<file path="src/rtl/cdb_if.sv">
// Common data bus interface: three source push channels plus the registered CDB broadcast.
// "slave" is the arbiter side; "master" is the sources/consumer side.
interface cdb_if #(
  parameter int ROB_W  = 5,
  parameter int DATA_W = 32
);
  logic              alu_valid;
  logic              alu_ready;
  logic [ROB_W-1:0]  alu_rob_id;
  logic [DATA_W-1:0] alu_val;

  logic              br_valid;
  logic              br_ready;
  logic [ROB_W-1:0]  br_rob_id;
  logic [DATA_W-1:0] br_val;

  logic              ld_valid;
  logic              ld_ready;
  logic [ROB_W-1:0]  ld_rob_id;
  logic [DATA_W-1:0] ld_val;

  logic              cdb_valid;
  logic [ROB_W-1:0]  cdb_rob_id;
  logic [DATA_W-1:0] cdb_val;
  logic [1:0]        cdb_src;

  modport master (
    output alu_valid, alu_rob_id, alu_val,
    output br_valid,  br_rob_id,  br_val,
    output ld_valid,  ld_rob_id,  ld_val,
    input  alu_ready, br_ready, ld_ready,
    input  cdb_valid, cdb_rob_id, cdb_val, cdb_src
  );

  modport slave (
    input  alu_valid, alu_rob_id, alu_val,
    input  br_valid,  br_rob_id,  br_val,
    input  ld_valid,  ld_rob_id,  ld_val,
    output alu_ready, br_ready, ld_ready,
    output cdb_valid, cdb_rob_id, cdb_val, cdb_src
  );
endinterface

</file>
<file path="src/rtl/cdb_arbiter.sv">
// Round-robin arbiter sharing the ROB result port between ALU, branch and load FIFOs.
// Optional grant/stall statistics counters are enabled with `define CDB_STATS_EN.
module cdb_arbiter #(
  parameter int ROB_W  = 5,
  parameter int DATA_W = 32,
  parameter int DEPTH  = 2
) (
  input  logic   clk_in,
  input  logic   rst_in,
  input  logic   rdy_in,
  input  logic   clear_in,
  cdb_if.slave   bus
`ifdef CDB_STATS_EN
  ,
  output logic [31:0] stat_alu_grants,
  output logic [31:0] stat_br_grants,
  output logic [31:0] stat_ld_grants,
  output logic [31:0] stat_stall_cycles
`endif
);
  localparam int NSRC  = 3;
  localparam int CNT_W = $clog2(DEPTH + 1);
  localparam int PTR_W = $clog2(DEPTH);
  localparam int ENT_W = ROB_W + DATA_W;

  logic              active;
  logic              flush;
  logic [NSRC-1:0]   src_valid;
  logic [NSRC-1:0]   src_ready;
  logic [NSRC-1:0]   push;
  logic [NSRC-1:0]   pop;
  logic [NSRC-1:0]   non_empty;
  logic [ENT_W-1:0]  src_data  [NSRC];
  logic [ENT_W-1:0]  head_data [NSRC];

  logic              grant_valid;
  logic [1:0]        grant_idx;
  logic [1:0]        rr_ptr_reg;

  assign active = rdy_in && !clear_in;
  assign flush  = rdy_in && clear_in;

  assign src_valid   = {bus.ld_valid, bus.br_valid, bus.alu_valid};
  assign src_data[0] = {bus.alu_rob_id, bus.alu_val};
  assign src_data[1] = {bus.br_rob_id,  bus.br_val};
  assign src_data[2] = {bus.ld_rob_id,  bus.ld_val};
  assign bus.alu_ready = src_ready[0];
  assign bus.br_ready  = src_ready[1];
  assign bus.ld_ready  = src_ready[2];

  genvar gi;
  generate
    for (gi = 0; gi < NSRC; gi++) begin : g_fifo
      logic [ENT_W-1:0] mem [DEPTH];
      logic [PTR_W-1:0] wr_ptr_reg;
      logic [PTR_W-1:0] rd_ptr_reg;
      logic [CNT_W-1:0] count_reg;

      assign non_empty[gi] = (count_reg != '0);
      // Full FIFO refuses even when popping this cycle: no pass-through path.
      assign src_ready[gi] = !rst_in && active && (count_reg != CNT_W'(DEPTH));
      assign push[gi]      = src_valid[gi] && src_ready[gi];
      assign pop[gi]       = active && grant_valid && (grant_idx == 2'(gi));
      assign head_data[gi] = mem[rd_ptr_reg];

      always_ff @(posedge clk_in or posedge rst_in) begin
        if (rst_in) begin
          wr_ptr_reg <= '0;
          rd_ptr_reg <= '0;
          count_reg  <= '0;
        end else if (flush) begin
          wr_ptr_reg <= '0;
          rd_ptr_reg <= '0;
          count_reg  <= '0;
        end else begin
          if (push[gi]) wr_ptr_reg <= wr_ptr_reg + PTR_W'(1);
          if (pop[gi])  rd_ptr_reg <= rd_ptr_reg + PTR_W'(1);
          count_reg <= count_reg + CNT_W'(push[gi]) - CNT_W'(pop[gi]);
        end
      end

      always_ff @(posedge clk_in) begin
        if (push[gi]) mem[wr_ptr_reg] <= src_data[gi];
      end
    end
  endgenerate

  // Search order starts at rr_ptr and wraps ALU -> BR -> LD -> ALU.
  always_comb begin
    grant_valid = 1'b0;
    grant_idx   = 2'd0;
    for (int k = 0; k < NSRC; k++) begin
      int c;
      c = (int'(rr_ptr_reg) + k) % NSRC;
      if (!grant_valid && non_empty[c]) begin
        grant_valid = 1'b1;
        grant_idx   = 2'(c);
      end
    end
  end

  always_ff @(posedge clk_in or posedge rst_in) begin
    if (rst_in) begin
      bus.cdb_valid  <= 1'b0;
      bus.cdb_rob_id <= '0;
      bus.cdb_val    <= '0;
      bus.cdb_src    <= 2'd0;
      rr_ptr_reg     <= 2'd0;
    end else if (flush) begin
      bus.cdb_valid <= 1'b0;
      rr_ptr_reg    <= 2'd0;
    end else if (active) begin
      if (grant_valid) begin
        bus.cdb_valid                   <= 1'b1;
        {bus.cdb_rob_id, bus.cdb_val}   <= head_data[grant_idx];
        bus.cdb_src                     <= grant_idx;
        rr_ptr_reg                      <= (grant_idx == 2'd2) ? 2'd0 : grant_idx + 2'd1;
      end else begin
        bus.cdb_valid <= 1'b0;
      end
    end
  end

`ifdef CDB_STATS_EN
  logic [31:0] grant_cnt_reg [NSRC];
  logic [31:0] stall_cnt_reg;

  generate
    for (gi = 0; gi < NSRC; gi++) begin : g_stat
      always_ff @(posedge clk_in or posedge rst_in) begin
        if (rst_in)       grant_cnt_reg[gi] <= '0;
        else if (pop[gi]) grant_cnt_reg[gi] <= grant_cnt_reg[gi] + 32'd1;
      end
    end
  endgenerate

  always_ff @(posedge clk_in or posedge rst_in) begin
    if (rst_in)
      stall_cnt_reg <= '0;
    else if (rdy_in && |(src_valid & ~src_ready))
      stall_cnt_reg <= stall_cnt_reg + 32'd1;
  end

  assign stat_alu_grants   = grant_cnt_reg[0];
  assign stat_br_grants    = grant_cnt_reg[1];
  assign stat_ld_grants    = grant_cnt_reg[2];
  assign stat_stall_cycles = stall_cnt_reg;
`endif
endmodule

</file>
<file path="src/flat_wrapper.sv">
// flat-port wrapper written by rule: the top's interface ports become plain ports
module cdb_arbiter_flat 
#(
  parameter int ROB_W  = 5,
  parameter int DATA_W = 32,
  parameter int DEPTH  = 2
)
  (clk_in, rst_in, rdy_in, clear_in, bus_alu_valid, bus_alu_rob_id, bus_alu_val, bus_br_valid, bus_br_rob_id, bus_br_val, bus_ld_valid, bus_ld_rob_id, bus_ld_val, bus_alu_ready, bus_br_ready, bus_ld_ready, bus_cdb_valid, bus_cdb_rob_id, bus_cdb_val, bus_cdb_src);
  cdb_if #(.ROB_W(ROB_W), .DATA_W(DATA_W)) bus_i ();
  input  logic clk_in;
  input  logic rst_in;
  input  logic rdy_in;
  input  logic clear_in;
  input wire logic [$bits(bus_i.alu_valid)-1:0] bus_alu_valid;
  input wire logic [$bits(bus_i.alu_rob_id)-1:0] bus_alu_rob_id;
  input wire logic [$bits(bus_i.alu_val)-1:0] bus_alu_val;
  input wire logic [$bits(bus_i.br_valid)-1:0] bus_br_valid;
  input wire logic [$bits(bus_i.br_rob_id)-1:0] bus_br_rob_id;
  input wire logic [$bits(bus_i.br_val)-1:0] bus_br_val;
  input wire logic [$bits(bus_i.ld_valid)-1:0] bus_ld_valid;
  input wire logic [$bits(bus_i.ld_rob_id)-1:0] bus_ld_rob_id;
  input wire logic [$bits(bus_i.ld_val)-1:0] bus_ld_val;
  output wire logic [$bits(bus_i.alu_ready)-1:0] bus_alu_ready;
  output wire logic [$bits(bus_i.br_ready)-1:0] bus_br_ready;
  output wire logic [$bits(bus_i.ld_ready)-1:0] bus_ld_ready;
  output wire logic [$bits(bus_i.cdb_valid)-1:0] bus_cdb_valid;
  output wire logic [$bits(bus_i.cdb_rob_id)-1:0] bus_cdb_rob_id;
  output wire logic [$bits(bus_i.cdb_val)-1:0] bus_cdb_val;
  output wire logic [$bits(bus_i.cdb_src)-1:0] bus_cdb_src;
  assign bus_i.alu_valid = bus_alu_valid;
  assign bus_i.alu_rob_id = bus_alu_rob_id;
  assign bus_i.alu_val = bus_alu_val;
  assign bus_i.br_valid = bus_br_valid;
  assign bus_i.br_rob_id = bus_br_rob_id;
  assign bus_i.br_val = bus_br_val;
  assign bus_i.ld_valid = bus_ld_valid;
  assign bus_i.ld_rob_id = bus_ld_rob_id;
  assign bus_i.ld_val = bus_ld_val;
  assign bus_alu_ready = bus_i.alu_ready;
  assign bus_br_ready = bus_i.br_ready;
  assign bus_ld_ready = bus_i.ld_ready;
  assign bus_cdb_valid = bus_i.cdb_valid;
  assign bus_cdb_rob_id = bus_i.cdb_rob_id;
  assign bus_cdb_val = bus_i.cdb_val;
  assign bus_cdb_src = bus_i.cdb_src;
  cdb_arbiter #(.ROB_W(ROB_W), .DATA_W(DATA_W), .DEPTH(DEPTH)) u_core (.clk_in(clk_in), .rst_in(rst_in), .rdy_in(rdy_in), .clear_in(clear_in), .bus(bus_i));
endmodule
</file>
<file path="config.mk">
export PLATFORM = asap7
export DESIGN_NAME = cdb_arbiter_flat
export DESIGN_NICKNAME = d
export VERILOG_FILES = /design/src/rtl/cdb_if.sv /design/src/rtl/cdb_arbiter.sv /design/src/flat_wrapper.sv
export SDC_FILE = /design/constraint.sdc
export NUM_CORES = 1
export LEC_CHECK = 0
export BUFFER_PORTS_ARGS = -buffer_cell BUFx2_ASAP7_75t_R
export CAP_MARGIN = 20
export CORE_MARGIN = 1
export CORE_UTILIZATION = 35
export CORNER = BC
export CTS_BUF_LIST = BUFx8_ASAP7_75t_R
export CTS_CLUSTER_SIZE = 12
export DETAILED_ROUTE_END_ITERATION = 16
export GPL_TIMING_DRIVEN = 0
export PLACE_DENSITY = 0.5
export RECOVER_POWER = 100
export SLEW_MARGIN = 20
export SYNTH_ARGS = -nofsm -noshare
export SYNTH_HDL_FRONTEND = slang
export SYNTH_SLANG_ARGS = --single-unit
</file>
<file path="constraint.sdc">
# times in ps, capacitances in fF
create_clock -name clk_in -period 331 [get_ports clk_in]
set_input_delay 66.2 -clock clk_in [delete_from_list [all_inputs] [get_ports clk_in]]
set_output_delay 66.2 -clock clk_in [all_outputs]
set_load 1 [all_outputs]
</file>
==> results of run 1 <==
cells by family after synthesis:
family,after synthesis,synth area share (%)
fa+ha+maj,1,0.0709
flops,276,46.0
simple gates,409,19.6
compound gates,485,26.6
buf+inv,185,6.90
xor+xnor,10,0.866
other cells,1,0.0236
through the flow:
step / setup slack [ps] / instance area (um^2) / utilization, %
after floorplan: 38.9 / 187 / -
after global placement: -39.2 / 204 / 39.2
after detailed placement: -38.3 / 204 / 39.2
after CTS: 4.96 / 212 / 40.7
after global routing: 21.3 / 211 / 40.6
final: 29.3 / 211 / 40.6
final cells by class:
type	count	area, um^2
plain buffers	98	7.63
multi-input cells	905	86.8
clock inverters	22	1.04
repair buffers	162	12.3
inverters	87	3.83
well taps	168	4.90
tie cells	54	2.36
fillers	2692	309
flip-flops and latches	276	85.2
clock buffers	40	7.00
where the power goes:
group          internal (uW)  switching, uW  total [uW]
clock network            560            471        1030
registers               2290            451        2740
logic                   1710           1500        3210
critical path, cell delays in order:
cell     delay, ps
BUFx2           10
INVx1           11
BUFx16f         20
BUFx16f         24
AND3x1          35
OA211x2         46
AND2x2          22
BUFx2           26
BUFx2           35
NOR2x1          12
AO21x1          13
synth_stat cells (2+ instances only):
library cell  instances  area share (%)
NOR2x1              225              11
AND3x1                6            0.28
DFFASRHQNx1          54              11
AO21x1              303              14
BUFx3                10            0.47
AND2x4                2            0.16
AND4x1                4            0.22
OA21x2               47             2.6
AO221x1              18             1.4
OA211x2              45             2.8
AOI21x1               9            0.57
AOI22x1              32             2.5
OAI21x1              18             1.1
BUFx2                64             2.5
OR2x2                 4            0.19
OA31x2                5            0.59
BUFx6f               15             1.2
AO21x2                2            0.11
XNOR2x2              10            0.87
BUFx4f                8            0.50
AO32x1                3            0.19
DFFHQNx1            222              35
NAND2x1              50             2.4
INVx1                85             2.0
OR3x1                 3            0.14
AND2x2              111             5.2
worst min path at each step:
stage,start,endpoint
finish,bus_br_val[2],u_core.g_fifo[1].mem[0][2]$_DFFE_PP_
floorplan,u_core.bus.cdb_rob_id[1]$_DFFE_PP0P_,u_core.bus.cdb_rob_id[1]$_DFFE_PP0P_
detailed placement,u_core.bus.cdb_val[11]$_DFFE_PP0P_,u_core.bus.cdb_val[11]$_DFFE_PP0P_
global placement,u_core.bus.cdb_val[12]$_DFFE_PP0P_,u_core.bus.cdb_val[12]$_DFFE_PP0P_
CTS,bus_br_val[8],u_core.g_fifo[1].mem[1][8]$_DFFE_PP_
global route,bus_br_val[8],u_core.g_fifo[1].mem[1][8]$_DFFE_PP_
layer usage:
| layer | up-vias | wire length (um) | global-route usage, % |
|---|---|---|---|
| M5 | 2 | 158 | 2.33 |
| M4 | 145 | 374 | 2.42 |
| M3 | 637 | 2400 | 19.3 |
| M7 | - | 6 | 0 |
| M1 | 5025 | - | - |
| M2 | 7358 | 2220 | 24.2 |
| M6 | 2 | 0 | 0 |
==> flow_summary.ini, run 1 <==
[status]
status = completed

[logic_synthesis]
ys_types = 38
synth_ff_type = DFFHQNx1
yosysSeqAreaShare_pct = 46.0
synthArstFlopShare_pct = 19.6
yosys_warnings = 1
ys_ff_latch = 276
avgSynthCellArea_um2 = 0.135
netlist_instances = 1367
synth_area_um2 = 185

[job]
drv_cap = 0

[pwr]
leakagePower_uw = 0.123
ir_drop_mv = 5.43
total_power_uw = 6980
power_density_nw_per_um2 = 33100

[clock_network]
postCtsSetupRepairBufs = 0
clock_sinks = 276
cts-root-buf = BUFx8
cts.reportedPaths.clkPinSlew_ps = 12
clk_latency_ps = 63
cts_buffer_depth = 3
numCtsBuffers = 36
cts.repair.resized = 0
htree_levels = 2
cts_tree = done
cts_hold_repair.buffers = 0

[final_layout]
final_common_cell = AO21x1
final_nets = 1738
drive_above_1_share_pct = 32.3
final_cell_mix = 304 x AO21x1, 247 x BUFx2, 226 x NOR2x1
stdcell_count = 1812
area_growth_pct = 14.0
antenna_cells = 0
largest_reg_flops = 222

[global_route]
grt.total_usage_pct = 9.90
grt_pass1_wl_um = 7400
grt_pass1_vias = 11900
overflow = 0
grt_max_degree = 56

[floorplan]
core.rowCount = 84
die_area_um2 = 625
die_w_um = 25.0
num_io_pins = 161
die_h_um = 25.0
core_um2 = 521
initial_core_util_pct = 35.6

[sta]
min_period_ps = 302
rsz0062_at_grt = no
holdWs_ps = 16.9
fin_setup_tns_ps = 0
setup_viol = 0
slew_viol_final = 0
skew_ps = 4.93
period_share_pct = 91.1
max_clock_freq_mhz = 3310
worst_pin_slew_ps = 66.5
max-slew-margin-rel_pct = 79.2
final_hold_viol_count = 0

[hold_path]
hold-path-cell-count = 2
hold_class = input port to register

[critical_path]
r2r_slack_ps = 40
worst_r2r_path_depth = 8
crit_path_end = u_core.g_fifo[1].mem[0][26]$_DFFE_PP_
cp.arrival_ps = 355
worstSetupStartpointType = input port
cp_max_fo = 29
reg2reg_from = u_core.g_fifo[0].count_reg[1]$_DFF_PP0_
critPathKind = input port to register
cp.required_ps = 384
worstSetupStartpoint = rst_in
r2r_end = u_core.bus.cdb_rob_id[1]$_DFFE_PP0P_
end_kind = register

[route]
drtAntennaViolNets = 0
drtIter0Drc = 273
vias = 13200
drc = 0
wl_per_cell_um = 2.85
routed_wl_um = 5160
firstDrtPassIters = 4
routed_via_density = 7.27

[place]
hpwl_um = 3870
place_congestion = 0.586
numPlacedInstances = 1748
port_buffers = 160
(Power assumes the default switching activity.)
==> run 2, diff against run 1 <==
Settings changed: MAX_ROUTING_LAYER set to M5.
==> run 2 against run 1 <==
Net effect:
- worst hold slack worse by 0.38 ps
- fmax down 2.0%
- largest cell class unchanged
- non-clock buffer count unchanged
- sequential share of layout area unchanged
- final cell count unchanged
- die area unchanged
- register-to-register slack about the same
- worst setup slack worse by 6.0 ps
- design area unchanged
- count of clock-buffer cells in the layout unchanged
- flip-flop and latch count unchanged
==> flow_summary.ini, run 2 (synthesis gave the netlist of run 1 again) <==
[clock_network]
cts_buffer_depth = 3
clock_sinks = 276
cts.repair.resized = 0
clk_latency_ps = 63
cts_tree = done
cts.reportedPaths.clkPinSlew_ps = 12
htree_levels = 2
cts-root-buf = BUFx8
postCtsSetupRepairBufs = 0
cts_hold_repair.buffers = 0
numCtsBuffers = 36

[sta]
max-slew-margin-rel_pct = 78.9
slew_viol_final = 0
setup_viol = 0
min_period_ps = 308
fin_ws_ps = 23.3
period_share_pct = 93.0
final_hold_viol_count = 0
rsz0062_at_grt = no
holdWs_ps = 16.5
max_clock_freq_mhz = 3250
worst_pin_slew_ps = 67.4
skew_ps = 4.96

[route]
drc = 0
firstDrtPassIters = 4
routed_via_density = 7.25
drtAntennaViolNets = 0
vias = 13100
drtIter0Drc = 310
routed_wl_um = 5170
wl_per_cell_um = 2.85

[critical_path]
worstSetupStartpoint = rst_in
cp.required_ps = 385
worst_r2r_path_depth = 8
crit_path_end = u_core.g_fifo[1].mem[0][26]$_DFFE_PP_
r2r_end = u_core.bus.cdb_rob_id[1]$_DFFE_PP0P_
reg2reg_from = u_core.g_fifo[0].count_reg[1]$_DFF_PP0_
r2r_slack_ps = 41
worstSetupStartpointType = input port
cp.arrival_ps = 361
critPathKind = input port to register
end_kind = register
cp_max_fo = 29

[place]
place_congestion = 0.655
port_buffers = 160
numPlacedInstances = 1748
dpl_cell_area_um2 = 204
dp_slack_ps = -38.4
hpwl_um = 3870

[hold_path]
hold-path-cell-count = 2
hold_class = input port to register
holdCritStartpoint = bus_br_val[2]

[final_layout]
final_nets = 1738
nFillCells = 2689
final_common_cell = AO21x1
largest_reg_flops = 222
fin_area_um2 = 211
antenna_cells = 0
stdcell_count = 1812
final_cell_mix = 304 x AO21x1, 247 x BUFx2, 226 x NOR2x1
drive_above_1_share_pct = 32.3
area_growth_pct = 14.0

[pwr]
ir_drop_mv = 5.42
power_density_nw_per_um2 = 33100
leakagePower_uw = 0.123

[floorplan]
core.rowCount = 84
num_io_pins = 161
die_area_um2 = 625
initial_core_util_pct = 35.6
die_w_um = 25.0
die_h_um = 25.0
core_um2 = 521

[job]
drv_cap = 0

[global_route]
grt_pass1_vias = 11900
grt_max_degree = 56
overflow = 0
grt_pass1_wl_um = 7400
grt.total_usage_pct = 12.9

[status]
status = completed
==> run 2: cell counts in the layout (fill, tap and decap cells not counted) <==
No cell type changed its count.
==> run 2: through the flow <==
stage | power, uW | utilization, % | TNS [ps]
floorplan | 5380 | - | 0
global placement | 6020 | 39.2 | -6036
detailed placement | 6020 | 39.2 | -5895
CTS | 7040 | 40.7 | 0
global route | 7220 | 40.6 | 0
finish | 6980 | 40.6 | 0
==> run 2: report_power, final <==
group	internal, uW	switching, uW	leakage, uW
logic	1710	1500	0.0776
clock network	560	470	0.00653
registers	2290	452	0.0391
total	4560	2420	0.123
==> run 2: routing by layer <==
layer | track usage, % | wire (um) | up-vias
M1 | - | - | 5025
M2 | 24.2 | 2220 | 7320
M3 | 19.4 | 2420 | 635
M4 | 2.41 | 377 | 148
M5 | 2.25 | 155 | 0
M6 | - | 0 | 0
M7 | - | 0 | -
==> run 2: area by class of cell <==
cell class,instances,area (um^2),share of cell area [%]
multi-input cells,905,86.8,41.1
clock buffers,40,7.00,3.32
plain buffers,98,7.63,3.61
inverters,87,3.83,1.82
flip-flops and latches,276,85.2,40.4
clock inverters,22,1.04,0.490
well taps,168,4.90,2.32
tie cells,54,2.36,1.12
repair buffers,162,12.3,5.83
==> run 2: how the worst min path moves through the flow <==
stage,endpoint,slack (ps)
detailed placement,u_core.bus.cdb_val[11]$_DFFE_PP0P_,39
global placement,u_core.bus.cdb_val[12]$_DFFE_PP0P_,38
floorplan,u_core.bus.cdb_rob_id[1]$_DFFE_PP0P_,37
finish,u_core.g_fifo[1].mem[0][2]$_DFFE_PP_,17
global route,u_core.g_fifo[0].mem[0][18]$_DFFE_PP_,12
CTS,u_core.g_fifo[1].mem[1][8]$_DFFE_PP_,13
==> run 2: worst max-delay path, cell delays in order <==
cell     delay [ps]
BUFx2            10
INVx1            10
BUFx16f          19
BUFx16f          26
AND3x1           36
OA211x2          46
AND2x2           22
BUFx2            26
BUFx2            35
NOR2x1           12
AO21x1           13
==> run 3, diff against run 2 <==
Settings changed: CTS_CLUSTER_DIAMETER set to 20, PLACE_DENSITY 0.5 to not set.
Clock period 331 ps to 330 ps, I/O delays scaled along.
==> run 3 against run 2 <==
Net effect:
- first-iteration DRC count shrank 18%
- count of clock-buffer cells in the layout down 13
- non-clock buffer count down 2
- die area is the same
- worst hold slack lost 3.4 ps
- utilization down 0.64 points
- via count increased by 0.30%
- critical endpoint is now bus_ld_ready
- largest cell class unchanged
- highest routed layer unchanged
==> flow_summary.ini, run 3 (synthesis gave the netlist of run 1 again) <==
[route]
drtAntennaViolNets = 0
wl_per_cell_um = 2.77
firstDrtPassIters = 4
drtIter0Drc = 253
routed_via_density = 7.36
m2Wirelength_um = 2050
drc = 0
routed_wl_um = 4950
routed-wl-m4_um = 440
wl_m3_um = 2290
vias = 13200

[global_route]
grt_pass1_vias = 12000
overflow = 0
grt.total_usage_pct = 12.3
grt_pass1_wl_um = 7210
grt_max_degree = 56

[sta]
worst_pin_slew_ps = 205
period_share_pct = 89.4
slew_viol_final = 0
max_clock_freq_mhz = 3390
max-slew-margin-rel_pct = 35.9
final_hold_viol_count = 0
skew_ps = 5.49
fin_ws_ps = 35.0
holdWs_ps = 13.1
setup_viol = 0
fin_setup_tns_ps = 0
min_period_ps = 295
rsz0062_at_grt = no

[critical_path]
worstSetupStartpointType = input port
cp.depth = 5
worst_path_most_repeated_cell = BUFx2
cp.arrival_ps = 229
r2r_slack_ps = 41
crit_path_end = bus_ld_ready
critPathBufInv = 3
worst_r2r_path_depth = 8
end_kind = output port
critPathKind = input port to output port
reg2reg_from = u_core.g_fifo[0].count_reg[1]$_DFF_PP0_
cp_max_fo = 55
path_delay_family = buffers and inverters
max_stage_delay_ps = 64
crit_slowest_cell = INVx2
cp.required_ps = 264
r2r_end = u_core.bus.cdb_rob_id[1]$_DFFE_PP0P_
worstSetupStartpoint = rst_in
crit_chain = BUFx2, INVx2, AND3x1, OA21x2, BUFx2

[final_layout]
largest_reg_flops = 222
antenna_cells = 0
final_nets = 1726
nFillCells = 2596
multi_input_area_um2 = 86.8
fin_area_um2 = 208
drive_above_1_share_pct = 31.7
stdcell_count = 1789
area_growth_pct = 12.2
seq_area_um2 = 85.2
final_common_cell = AO21x1
final_cell_mix = 304 x AO21x1, 248 x BUFx2, 226 x NOR2x1

[floorplan]
die_area_um2 = 625
core_um2 = 521
initial_core_util_pct = 35.6
num_io_pins = 161
core.rowCount = 84
die_w_um = 25.0
die_h_um = 25.0

[place]
numPlacedInstances = 1748
dp_slack_ps = -16.7
dpl_cell_area_um2 = 204
hpwl_um = 3800
port_buffers = 160
place_congestion = 0.668

[clock_network]
cts_hold_repair.buffers = 0
cts_buffer_depth = 3
postCtsSetupRepairBufs = 0
cts.repair.resized = 0
cts-root-buf = BUFx8
cts_tree = done
htree_levels = 1
numCtsBuffers = 26
cts.reportedPaths.clkPinSlew_ps = 14
clock_sinks = 276
clk_latency_ps = 66

[hold_path]
hold_class = input port to register

[pwr]
power_density_nw_per_um2 = 32500
ir_drop_mv = 6.38
leakagePower_uw = 0.120

[job]
drv_cap = 0

[status]
status = completed
-- run 3: changes by cell type in the layout (fill, tap and decap cells not counted) --
cell     before  now
BUFx3         5    4
INVx4         1    0
BUFx16f       2    0
BUFx2       247  248
BUFx8        40   27
INVx2         2    1
INVx1       105   99
-- run 3: how the worst min path moves through the flow --
stage | startpoint | endpoint | slack, ps | cells past startpoint
floorplan | u_core.bus.cdb_rob_id[1]$_DFFE_PP0P_ | u_core.bus.cdb_rob_id[1]$_DFFE_PP0P_ | 37 | 1
global placement | u_core.bus.cdb_val[12]$_DFFE_PP0P_ | u_core.bus.cdb_val[12]$_DFFE_PP0P_ | 38 | 1
detailed placement | u_core.bus.cdb_val[8]$_DFFE_PP0P_ | u_core.bus.cdb_val[8]$_DFFE_PP0P_ | 39 | 1
CTS | bus_alu_val[24] | u_core.g_fifo[0].mem[1][24]$_DFFE_PP_ | 10 | 2
global route | bus_alu_rob_id[4] | u_core.g_fifo[0].mem[0][36]$_DFFE_PP_ | 9 | 2
finish | bus_alu_val[24] | u_core.g_fifo[0].mem[1][24]$_DFFE_PP_ | 13 | 2
-- run 3: through the flow --
stage / total power, uW / utilization (%)
after floorplan: 5400 / -
after CTS: 6790 / 40.2
after global placement: 5990 / 39.2
after global routing: 6970 / 39.9
after detailed placement: 6010 / 39.2
final: 6750 / 39.9
-- run 3: routing by layer --
layer	up-vias	track usage (%)	part of all wire, %
M6	0	-	0
M4	125	2.08	8.9
M1	4990	-	-
M7	-	-	0
M3	757	18.6	46
M2	7296	23.5	41
M5	0	1.93	3.4
-- run 3: report_power, final --
part           switching (uW)  total (uW)  leakage [uW]  internal, uW
combinational            1490        3200        0.0769          1710
sequential                450        2750        0.0391          2290
clock                     424         802       0.00434           378
-- run 3: layout make-up --
class / count / area share (%)
inverters: 87 / 1.85
clock buffers: 27 / 2.27
well taps: 168 / 2.36
multi-input cells: 905 / 41.8
clock inverters: 14 / 0.295
repair buffers: 160 / 5.61
plain buffers: 98 / 3.66
flip-flops and latches: 276 / 41.0
tie cells: 54 / 1.14
